## src/rtl/mul_pkg.sv

```systemverilog
// Shared constants and FSM encoding for the sequential signed multiplier.
// The default operand width and its matching shift-add iteration count.
package mul_pkg;

    localparam int DEFAULT_WIDTH = 32;
    localparam int ITER_COUNT    = DEFAULT_WIDTH;

    typedef enum logic [1:0] {
        IDLE = 2'd0,
        CALC = 2'd1,
        FIX  = 2'd2,
        DONE = 2'd3
    } state_t;

endpackage

```

## src/rtl/mul_step.sv

```systemverilog
// One shift-add iteration: conditionally add the (pre-shifted) multiplicand
// magnitude to the running accumulator.
module mul_step
    import mul_pkg::*;
#(
    parameter int WIDTH = DEFAULT_WIDTH
) (
    input  logic [2*WIDTH-1:0] acc_in,
    input  logic [2*WIDTH-1:0] mcand,
    input  logic               mbit,
    output logic [2*WIDTH-1:0] acc_out
);

    always_comb begin
        // NOTE: default first so every path assigns acc_out and no latch is inferred.
        acc_out = acc_in;
        if (mbit) begin
            acc_out = acc_in + mcand;
        end
    end

endmodule

```

## src/rtl/seq_signed_multiplier.sv

```systemverilog
// Sign-magnitude sequential multiplier: WIDTH shift-add cycles on operand
// magnitudes, then a single fix-up cycle restores the product sign.
module seq_signed_multiplier
    import mul_pkg::*;
#(
    parameter int WIDTH = DEFAULT_WIDTH
) (
    input  logic                 clk,
    input  logic                 rst,
    input  logic                 start,
    input  logic [WIDTH-1:0]     A,
    input  logic [WIDTH-1:0]     B,
    output logic                 busy,
    output logic                 done,
    output logic [2*WIDTH-1:0]   P
);

    localparam int                CNT_W     = $clog2(WIDTH);
    localparam logic [CNT_W-1:0]  LAST_ITER = CNT_W'(WIDTH - 1);

    state_t              state;
    logic [2*WIDTH-1:0]  acc;
    logic [2*WIDTH-1:0]  acc_next;
    logic [2*WIDTH-1:0]  mcand;
    logic [WIDTH-1:0]    mplier;
    logic [CNT_W-1:0]    cnt;
    logic                neg;

    // The most negative value maps to 2^(WIDTH-1), which still fits unsigned.
    function automatic logic [WIDTH-1:0] magnitude(input logic [WIDTH-1:0] v);
        return v[WIDTH-1] ? -v : v;
    endfunction

    mul_step #(.WIDTH(WIDTH)) u_step (
        .acc_in  (acc),
        .mcand   (mcand),
        .mbit    (mplier[0]),
        .acc_out (acc_next)
    );

    // NOTE: non-blocking assignments so every register samples pre-edge values.
    always_ff @(posedge clk or posedge rst) begin
        if (rst) begin
            state  <= IDLE;
            busy   <= 1'b0;
            done   <= 1'b0;
            P      <= '0;
            acc    <= '0;
            mcand  <= '0;
            mplier <= '0;
            cnt    <= '0;
            neg    <= 1'b0;
        end else begin
            case (state)
                IDLE: begin
                    if (start) begin
                        mcand  <= {{WIDTH{1'b0}}, magnitude(A)};
                        mplier <= magnitude(B);
                        acc    <= '0;
                        cnt    <= '0;
                        neg    <= A[WIDTH-1] ^ B[WIDTH-1];
                        busy   <= 1'b1;
                        state  <= CALC;
                    end
                end
                CALC: begin
                    // Multiplicand walks left while multiplier bits are consumed LSB-first.
                    acc    <= acc_next;
                    mcand  <= mcand << 1;
                    mplier <= mplier >> 1;
                    cnt    <= cnt + CNT_W'(1);
                    if (cnt == LAST_ITER) begin
                        state <= FIX;
                    end
                end
                FIX: begin
                    P     <= neg ? -acc : acc;
                    done  <= 1'b1;
                    state <= DONE;
                end
                DONE: begin
                    done  <= 1'b0;
                    busy  <= 1'b0;
                    state <= IDLE;
                end
                default: begin
                    state <= IDLE;
                end
            endcase
        end
    end

endmodule

```

## config.mk

```make
export PLATFORM = asap7
export DESIGN_NAME = seq_signed_multiplier
export DESIGN_NICKNAME = d
export VERILOG_FILES = /design/src/rtl/mul_pkg.sv /design/src/rtl/mul_step.sv /design/src/rtl/seq_signed_multiplier.sv
export SDC_FILE = /design/constraint.sdc
export NUM_CORES = 1
export LEC_CHECK = 0
export ABC_AREA = 1
export BUFFER_PORTS_ARGS = -buffer_cell BUFx4_ASAP7_75t_R
export CAP_MARGIN = 5
export CELL_PAD_IN_SITES_DETAIL_PLACEMENT = 1
export CELL_PAD_IN_SITES_GLOBAL_PLACEMENT = 1
export CORE_AREA = 3 3 27.5 39.8
export CORNER = BC
export DETAILED_ROUTE_END_ITERATION = 8
export DIE_AREA = 0 0 30.5 42.8
export PLACE_DENSITY_LB_ADDON = 0.2
export SLEW_MARGIN = 20
export SYNTH_ARGS = -nofsm -noshare
export SYNTH_HDL_FRONTEND = slang
export SYNTH_SLANG_ARGS = --single-unit
```

## constraint.sdc

```tcl
# times in ps, capacitances in fF
create_clock -name clk -period 1150 [get_ports clk]
set_clock_uncertainty 20 [all_clocks]
set_input_delay 0 -clock clk [delete_from_list [all_inputs] [get_ports clk]]
set_output_delay 0 -clock clk [all_outputs]
set_load 3 [all_outputs]
```

==> results by group, run 1 <==
Outcome
  – Status: finished, final reports clean

Yosys
  – Synthesized flop and latch total: 234
  – Avg Cell Area, Syn: 0.123 um2
  – Main synth FF type: DFFASRHQNx1
  – Synth cell types: 47
  – Seq/Total Area, Yosys: 0.286
  – Ys Warns: 1
  – Gate Count Post-Synth: 2520
  – Asr flop ratio synth: 1.00
  – Cell Area, Synth: 310 um2

Cells and area
  – Most common cell after layout, fill and taps aside: INVx1
  – Fin nets: 3252
  – # diodes: 0
  – Multi-input gate area: 194 um2
  – Area growth syn-to-layout: 18.8%
  – Post-layout util: 0.413
  – Final Non-Filler Cells: 3462
  – Most used cells in the layout excluding fill and tap cells: INVx1, BUFx2, DFFASRHQNx1, TIEHIx1, AO21x1
  – Filler Cells Inserted: 5898
  – Proportion of layout cells with a drive suffix above 1: 0.338
  – Register Area: 88.7 um2

Power
  – Lkg Pwr: 208 nW
  – PwrDens: 8000 nW/um2
  – Worst VDD drop: 0.00208 V

Drt
  – Total Routed Length: 9810 um
  – Routed vias/inst: 6.94
  – Avg WL per Cell: 2.83 um
  – Initial DRT Pass Iterations: 4
  – Residual DRC: 0
  – Final ANT Viol Nets: 0
  – Via count: 24000
  – DR iter-0 viols: 328

GRT
  – Grt total ovfl: 0
  – Largest net degree at the start of global routing: 112
  – First-pass GRT wire length: 14400 um
  – GR Util All Layers: 0.0885
  – Vias in the first global route: 23400

Clocking
  – Post-CTS Setup Bufs: 0
  – Clock Latency Late Sink: 70 ps
  – CTS H-tree lvls: 1
  – Post-CTS Resized: 0
  – CTS tree: built
  – Max clock buf depth: 3
  – Reg clk slew, reported paths: 15 ps
  – CTS buffer count: 15
  – Clock Tree Root: BUFx8
  – Clock sinks: 234

Setup path
  – Path depth of the worst reg2reg path: 12
  – Critical path class: reg2reg
  – Crit path DAT: 505 ps
  – Max FO, Critical Path: 39
  – RR Endpoint: mcand[31]
  – Worst path required time: 1183 ps
  – CP Launch Type: flip-flop
  – R2R Setup Slk: 678 ps
  – FF-to-FF Start: state[1]
  – Setup crit end kind: flip-flop

Timing
  – Rel. slew slack: 0.283
  – Final worst setup slack: 678 ps
  – Final worst-path cycle share: 0.410
  – Final hold vios: 0
  – Final Slew Violations: 0
  – Endpoints failing setup: 0
  – Tightest Pin Transition: 230 ps
  – Fin crit period: 472 ps
  – Fin Setup TNS: 0 ps
  – RSZ-0062 raised after global routing: false
  – FMAX: 2120 MHz

Floorplan
  – Core Rows: 135
  – Starting Density: 0.348
  – Die Area: 1310 um2
  – Die H: 42.8 um
  – Num ports: 133
  – Total core area: 892 um2
  – Width of the die: 30.5 um

Place
  – DP HPWL: 7800 um
  – Pre-CTS setup slack: 735 ps
  – Routability Congestion: 0.601
  – I/O Buffers: 132
  – Cell total after placement: 3076

Run
  – Maximum capacitance violations: 0

Min path
  – Worst hold path class: in2async
-- flip-flops by register name, summed over array words and instances (netlist names) --
signal and flops:
P 64, acc 64, mcand 64, mplier 32, cnt 5, state 2, busy 1, done 1
neg 1
-- cell usage after synthesis, types with 41 or more instances --
| master | instances | area share |
|---|---|---|
| BUFx2 | 75 | 0.018 |
| INVx1 | 404 | 0.057 |
| NAND2x2 | 41 | 0.019 |
| DFFASRHQNx1 | 234 | 0.29 |
| AO21x1 | 233 | 0.066 |
| AND2x2 | 121 | 0.034 |
| NOR2x1 | 229 | 0.065 |
| OAI21x1 | 217 | 0.082 |
| MAJx2 | 41 | 0.017 |
| XOR2x2 | 148 | 0.077 |
| AND3x1 | 57 | 0.016 |
| NAND2x1 | 210 | 0.059 |
| AOI21x1 | 127 | 0.048 |
-- worst max-delay path, stage by stage, from the launching register on --
cell and delay (ps):
DFFASRHQNx1 39, BUFx3 33, INVx1 57, NOR2x2 12, BUFx3 28, INVx2 74
BUFx3 55, AND5x1 34, BUFx2 15, NAND2x1 5, BUFx2 14, AOI22x1 9
BUFx2 17
-- cells by family after synthesis --
| group | share of synthesized area |
|---|---|
| compound gates | 0.245 |
| xor+xnor | 0.104 |
| fa+ha+maj | 0.0180 |
| buf+inv | 0.0898 |
| flops | 0.286 |
| other cells | 0.000141 |
| simple gates | 0.257 |
-- stage by stage --
step | area [um2] | hold WS [ps] | power [mW]
after detailed placement | 335 | 4.15 | 2.58
after floorplan | 320 | -17.8 | 2.25
after global placement | 335 | 3.97 | 2.56
after CTS | 367 | 0.0206 | 2.95
final | 368 | 2.79 | 2.95
after global routing | 368 | 2.65 | 3.05
-- layout make-up --
type                            count  share of cell area
Clock buffer                       19              0.0137
Multi-Input combinational cell   1749               0.526
Timing Repair Buffer              509               0.115
Tie cell                          234              0.0278
Inverter                          441              0.0540
Clock inverter                      6             0.00146
Sequential cell                   234               0.241
Tap cell                          270              0.0214
-- power by group --
group          leakage [nW]  switching, mW  internal [mW]  total (mW)
clock network          5.35          0.121          0.125       0.247
registers              25.7          0.182          0.464       0.646
logic                   177           1.09          0.959        2.05
-- routing by layer --
| metal | wire, um | global-route usage |
|---|---|---|
| M2 | 3020 | 0.156 |
| M3 | 5880 | 0.225 |
| M4 | 543 | 0.0169 |
| M5 | 369 | 0.0224 |
| M6 | 0 | 0 |
| M7 | 0 | 0 |
-- worst max path at each step --
stage,from,endpoint,slack (ps),depth (start not counted)
final,state[1],mcand[31],678,12
after global routing,state[1],mcand[31],674,12
after CTS,state[1],mcand[31],697,12
after detailed placement,state[0],acc[47],735,6
after global placement,state[1],mcand[31],742,9
after floorplan,rst,P[0],686,1
-- repair_timing --
action	in CTS	in global routing
hold endpoints to repair	117	10
endpoints found under the setup margin	0	0
hold buffers	355	1
No activity file was read; power rests on OpenSTA's default activity.
==> inputs of run 2 (changes only) <==
- clock period: 1150 -> 469 ps (I/O delays scaled with it)
==> run 2 against run 1 <==
Die area did not move. Cell count grew 0.14%. Worst setup slack lost 590 ps. Sequential cell count unchanged. Fmax grew 23%. Core utilization increased by 0.092 points. Highest routed layer unchanged.
==> results by group, run 2 (synthesized netlist as in run 1, its figures left out) <==
Outcome
  – Status: finished, final reports clean

Drt
  – Final ANT Viol Nets: 0
  – Residual DRC: 0
  – Routed wl M3: 5560 um
  – Max Used Layer: M5
  – Avg WL per Cell: 2.74 um
  – DR WL M4: 500 um
  – Via count: 23800
  – DR iter-0 viols: 315
  – Total Routed Length: 9510 um
  – Routed vias/inst: 6.86
  – M2 Wirelength: 3130 um
  – Initial DRT Pass Iterations: 5

Power
  – Worst VDD drop: 0.00609 V
  – PwrDens: 19500 nW/um2
  – Lkg Pwr: 209 nW
  – Pwr Total: 7.21 mW

Floorplan
  – Starting Density: 0.348
  – Total core area: 892 um2
  – Num ports: 133
  – Width of the die: 30.5 um
  – Die Area: 1310 um2
  – Die H: 42.8 um
  – Core Rows: 135

Clocking
  – Clock Latency Late Sink: 70 ps
  – Max clock buf depth: 3
  – Reg clk slew, reported paths: 14 ps
  – CTS H-tree lvls: 1
  – Clock sinks: 234
  – Post-CTS Setup Bufs: 0
  – CTS tree: built
  – CTS buffer count: 15
  – Clock Tree Root: BUFx8

Min path
  – Worst hold path class: in2async

Cells and area
  – Post-layout util: 0.414
  – Top flop regs: P: 64 flops, acc: 64 flops, mcand: 64 flops
  – Filler Cells Inserted: 5849
  – Most common cell after layout, fill and taps aside: INVx1
  – # diodes: 0
  – Fin nets: 3257
  – Most used cells in the layout excluding fill and tap cells: INVx1, BUFx2, DFFASRHQNx1, TIEHIx1, AO21x1
  – Cell area after layout: 369 um2
  – Final Non-Filler Cells: 3467
  – Proportion of layout cells with a drive suffix above 1: 0.339
  – Area growth syn-to-layout: 19.0%

Timing
  – Endpoints failing setup: 0
  – Fin Setup TNS: 0 ps
  – Tightest Pin Transition: 214 ps
  – Final hold vios: 0
  – Fin crit period: 383 ps
  – Rel. slew slack: 0.330
  – FMAX: 2610 MHz
  – Final worst-path cycle share: 0.816
  – RSZ-0062 raised after global routing: false
  – Final Slew Violations: 0

GRT
  – Grt total ovfl: 0
  – Largest net degree at the start of global routing: 73
  – Vias in the first global route: 23600
  – GR Util All Layers: 0.0861
  – First-pass GRT wire length: 14100 um

Place
  – Routability Congestion: 0.607
  – Placed standard-cell area: 336 um2
  – I/O Buffers: 132
  – Cell total after placement: 3078
  – DP HPWL: 7550 um

Setup path
  – Max FO, Critical Path: 56
  – CP Launch Type: flip-flop
  – Worst path required time: 500 ps
  – Crit path DAT: 414 ps
  – Setup crit end kind: flip-flop
  – Critical path class: reg2reg

Run
  – Maximum capacitance violations: 0
==> run 2: cell count changes in the layout (fill, tap and decap cells not counted) <==
cell / before / now
BUFx6f: 1 / 9
BUFx12: 3 / 0
CKINVDCx6p67: 0 / 1
BUFx2: 357 / 365
BUFx3: 15 / 9
CKINVDCx11: 0 / 1
INVx3: 6 / 2
BUFx8: 5 / 6
BUFx16f: 15 / 14
==> run 2: metrics by stage <==
stage | setup WS, ps | hold WS, ps
final | 86.4 | 3.59
after detailed placement | 98.3 | 4.12
after global routing | 85.2 | 1.16
after floorplan | 4.54 | -17.8
after global placement | 105 | 4.42
after CTS | 94.7 | 0.0177
==> run 2: layer usage <==
| layer | up-vias | global-route usage |
|---|---|---|
| M7 | - | 0 |
| M6 | 0 | 0 |
| M5 | 0 | 0.0190 |
| M4 | 116 | 0.0164 |
| M3 | 731 | 0.214 |
| M2 | 13800 | 0.159 |
| M1 | 9155 | - |
==> run 2: layout make-up <==
class,count,area [um2],area share
clock inverter,4,0.977,0.00265
tie,234,10.2,0.0277
clock buffer,21,5.12,0.0139
multi-input combinational,1749,194,0.525
timing repair buffer,514,42.6,0.115
inverter,441,19.9,0.0539
tap,270,7.87,0.0213
sequential,234,88.7,0.240
==> run 2: worst paths after layout <==
| kind | from | to | slack (ps) | cells after the start |
|---|---|---|---|---|
| worst max-delay path | state[0] | P[11] | 86 | 7 |
| max in group asynchronous | rst | acc[61] | 345 | 9 |
| worst min register to register | P[53] | P[53] | 20 | 1 |
| min in group clk | start | busy | 8 | 8 |
| worst max register to register | state[0] | P[11] | 86 | 7 |
| worst min-delay path | rst | P[59] | 4 | 8 |
==> run 2: where the power goes <==
part	internal (mW)	switching [mW]
sequential	1.14	0.451
clock	0.311	0.305
combinational	2.35	2.65
total	3.80	3.41
==> run 2: worst max-delay path, cell delays in order, from the launching register on <==
cell and delay [ps]:
DFFASRHQNx1 83, INVx1 53, BUFx3 35, NOR2x2 39, BUFx6f 32, OAI21x1 15, AO21x1 15, OA21x2 16
==> run 2: timing repair <==
item                                   in CTS  in global routing
resized for setup                           0                  0
hold buffers                              362                  0
endpoints found under the hold margin     160                  0
==> inputs of run 3 (changes only) <==
- ABC_AREA: 1 -> 0
- CORE_AREA: 3 3 27.5 39.8 -> 3 3 26.7 38.6
- DIE_AREA: 0 0 30.5 42.8 -> 0 0 29.7 41.6
- clock period: 469 -> 330 ps (I/O delays scaled with it)
==> run 3 against run 2 <==
The flow now finishes with violations (setup timing). Sequential power is 24% higher. Via count is 2.1% higher. Clock-buffer cell count is 3 lower. Sequential cell count stayed put. Worst hold slack hardly changed. Synthesized area is 6.4% lower. Final area is 0.72% lower. Global-route usage is 0.32 points higher. Largest cell class unchanged. Highest routed layer is now M7.
==> results by group, run 3 <==
Outcome
  – Status: finished with violations
  – Failing checks: setup timing

Setup path
  – CP bufs+invs: 0
  – Setup crit end kind: flip-flop
  – Max FO, Critical Path: 3
  – Delay-heaviest family, CP: compound AO/OA/AOI/OAI gates
  – Critical path class: reg2reg
  – Crit path DAT: 382 ps
  – Crit path top cell by count: AO221x1
  – Slowest cell delay on critical path: 51 ps
  – Slowest CP cell: DFFASRHQNx1
  – R2R Setup Slk: -21 ps
  – FF-to-FF Start: acc[0]
  – Worst path required time: 362 ps
  – Path depth of the worst reg2reg path: 12
  – CP Launch Type: flip-flop
  – CP cell instances: NOR2x2 > FAx1 > OA221x2 > OR5x1 > AOI211x1 > OA211x2 > OA21x2 > AO221x1 > AO221x1 > XNOR2x2 > AND3x1 > AO21x1
  – RR Endpoint: acc[62]

Drt
  – Routed wl M3: 5590 um
  – Final ANT Viol Nets: 0
  – Routed vias/inst: 7.45
  – Via count: 24300
  – M2 Wirelength: 3030 um
  – Initial DRT Pass Iterations: 4
  – DR WL M4: 579 um
  – Residual DRC: 0
  – Total Routed Length: 9510 um
  – DR iter-0 viols: 436
  – Avg WL per Cell: 2.92 um

Floorplan
  – Core Rows: 130
  – Num ports: 133
  – Starting Density: 0.350
  – Die Area: 1240 um2
  – Width of the die: 29.7 um
  – Total core area: 830 um2
  – Die H: 41.6 um

Cells and area
  – Final Non-Filler Cells: 3255
  – Cell area after layout: 366 um2
  – Fin nets: 3056
  – Filler Cells Inserted: 5394
  – Most used cells in the layout excluding fill and tap cells: BUFx2, AO21x1, BUFx3
  – Area growth syn-to-layout: 26.3%
  – Multi-input gate area: 182 um2
  – Register Area: 88.7 um2
  – Post-layout util: 0.441
  – # diodes: 0
  – Most common cell after layout, fill and taps aside: BUFx2
  – Proportion of layout cells with a drive suffix above 1: 0.518
  – Top flop regs: P: 64 flops, acc: 64 flops, mcand: 64 flops

Place
  – I/O Buffers: 132
  – Placed standard-cell area: 331 um2
  – DP HPWL: 7080 um
  – Routability Congestion: 0.602
  – Pre-CTS setup slack: -21.8 ps
  – Cell total after placement: 2843

GRT
  – Grt total ovfl: 0
  – Vias in the first global route: 23000
  – GR Util All Layers: 0.0894
  – Largest net degree at the start of global routing: 59
  – First-pass GRT wire length: 13900 um

Clocking
  – Clock sinks: 234
  – Clock Latency Late Sink: 67 ps
  – CTS buffer count: 15
  – CTS H-tree lvls: 1
  – Clock Tree Root: BUFx8
  – CTS tree: built
  – Max clock buf depth: 3
  – Reg clk slew, reported paths: 16 ps

Timing
  – Fin Hold WS: 3.56 ps
  – FMAX: 2850 MHz
  – Final Slew Violations: 0
  – Final worst setup slack: -20.6 ps
  – Fin Setup TNS: -202 ps
  – Final hold vios: 0
  – Tightest Pin Transition: 228 ps
  – Fin crit period: 351 ps
  – Rel. slew slack: 0.287
  – RSZ-0062 raised after global routing: true
  – Endpoints failing setup: 28
  – Final worst-path cycle share: 1.06

Yosys
  – Synth area leaders: DFFASRHQNx1, XNOR2x2, AO21x1
  – Post-synth top cells: AO21x1, DFFASRHQNx1, BUFx2
  – Synth cell types: 41
  – Asr flop ratio synth: 1.00
  – Synth top area share: 0.306
  – Seq/Total Area, Yosys: 0.306
  – Ys Warns: 1
  – Avg Cell Area, Syn: 0.134 um2
  – Most common cell in the synthesized netlist: AO21x1
  – Synth area leader: DFFASRHQNx1
  – Cell Area, Synth: 290 um2
  – Synthesized flop and latch total: 234
  – Main synth FF type: DFFASRHQNx1
  – Gate Count Post-Synth: 2171

Power
  – Cell internal pwr: 5.72 mW
  – Pwr Total: 9.99 mW
  – Switching share of total power: 0.427
  – PwrDens: 27300 nW/um2
  – Combinational power share: 0.717
  – Worst VDD drop: 0.00734 V
  – Lkg Pwr: 228 nW
  – Sequential power share: 0.197
  – Psw: 4.27 mW
  – Clock power share: 0.086

Run
  – Maximum capacitance violations: 0

Min path
  – Worst hold path class: in2async
run 3: cell types whose count changed in the layout (fill, tap and decap cells not counted), moves of 83 or more:
| cell | before | now |
|---|---|---|
| INVx1 | 401 | 117 |
| XNOR2x2 | 31 | 147 |
| NAND2x1 | 210 | 68 |
| NOR2x1 | 225 | 27 |
| OAI21x1 | 217 | 134 |
| BUFx3 | 9 | 261 |
| OA21x2 | 39 | 184 |
| AOI21x1 | 127 | 31 |
run 3: what timing repair did:
item,CTS,global route
pin swaps,43,40
setup buffers,21,22
hold endpoints to repair,306,0
setup endpoints to repair,42,60
resized for setup,7,8
hold buffers,349,0
run 3: power groups by stage:
stage	Clock (mW)	Sequential, mW	Combinational (mW)
2_1_floorplan	0	1.79	5.40
5_1_grt	0.898	2.00	7.41
3_5_place_dp	0	2.01	6.64
3_3_place_gp	0	2.00	6.59
4_1_cts	0.871	1.98	7.09
6_report	0.859	1.97	7.16
run 3: worst max-delay path by stage:
stage,from,to,slack (ps),cells past startpoint
floorplan,acc[0],acc[62],-13,13
global route,acc[0],acc[62],-30,12
global placement,mcand[1],acc[62],-20,12
detailed placement,mcand[1],acc[62],-22,12
finish,acc[0],acc[62],-21,12
CTS,acc[0],acc[62],-20,12
run 3: final cells by class:
cell class	count	area share
clock buffers	18	0.0135
inverters	121	0.0147
multi-input cells	1608	0.497
flip-flops and latches	234	0.242
clock inverters	6	0.00278
tie cells	234	0.0279
repair buffers	774	0.181
well taps	260	0.0207
run 3: routing by layer:
| metal | share of wire | track usage | vias up |
|---|---|---|---|
| M1 | - | - | 8988 |
| M2 | 0.32 | 0.159 | 14200 |
| M3 | 0.59 | 0.227 | 944 |
| M4 | 0.061 | 0.0181 | 143 |
| M5 | 0.030 | 0.0192 | 4 |
| M6 | 0 | 0 | 4 |
| M7 | 0.0023 | 0.00180 | - |
run 3: kinds of logic (layout without fill, tap and decap cells):
kind of cell / count (synthesis) / in the layout / synth area share
xor+xnor: 243 / 243 / 0.134
compound gates: 791 / 791 / 0.301
flops: 234 / 234 / 0.306
other cells: 1 / 234 / 0.000151
simple gates: 532 / 532 / 0.169
fa+ha+maj: 42 / 42 / 0.0192
buf+inv: 328 / 919 / 0.0709
run 3: worst register-to-register path, stage delays in order, from the launching register on:
cell	delay (ps)
DFFASRHQNx1	51
NOR2x2	13
FAx1	21
OA221x2	29
OR5x1	37
AOI211x1	19
OA211x2	26
OA21x2	18
AO221x1	28
AO221x1	22
XNOR2x2	23
AND3x1	18
AO21x1	12
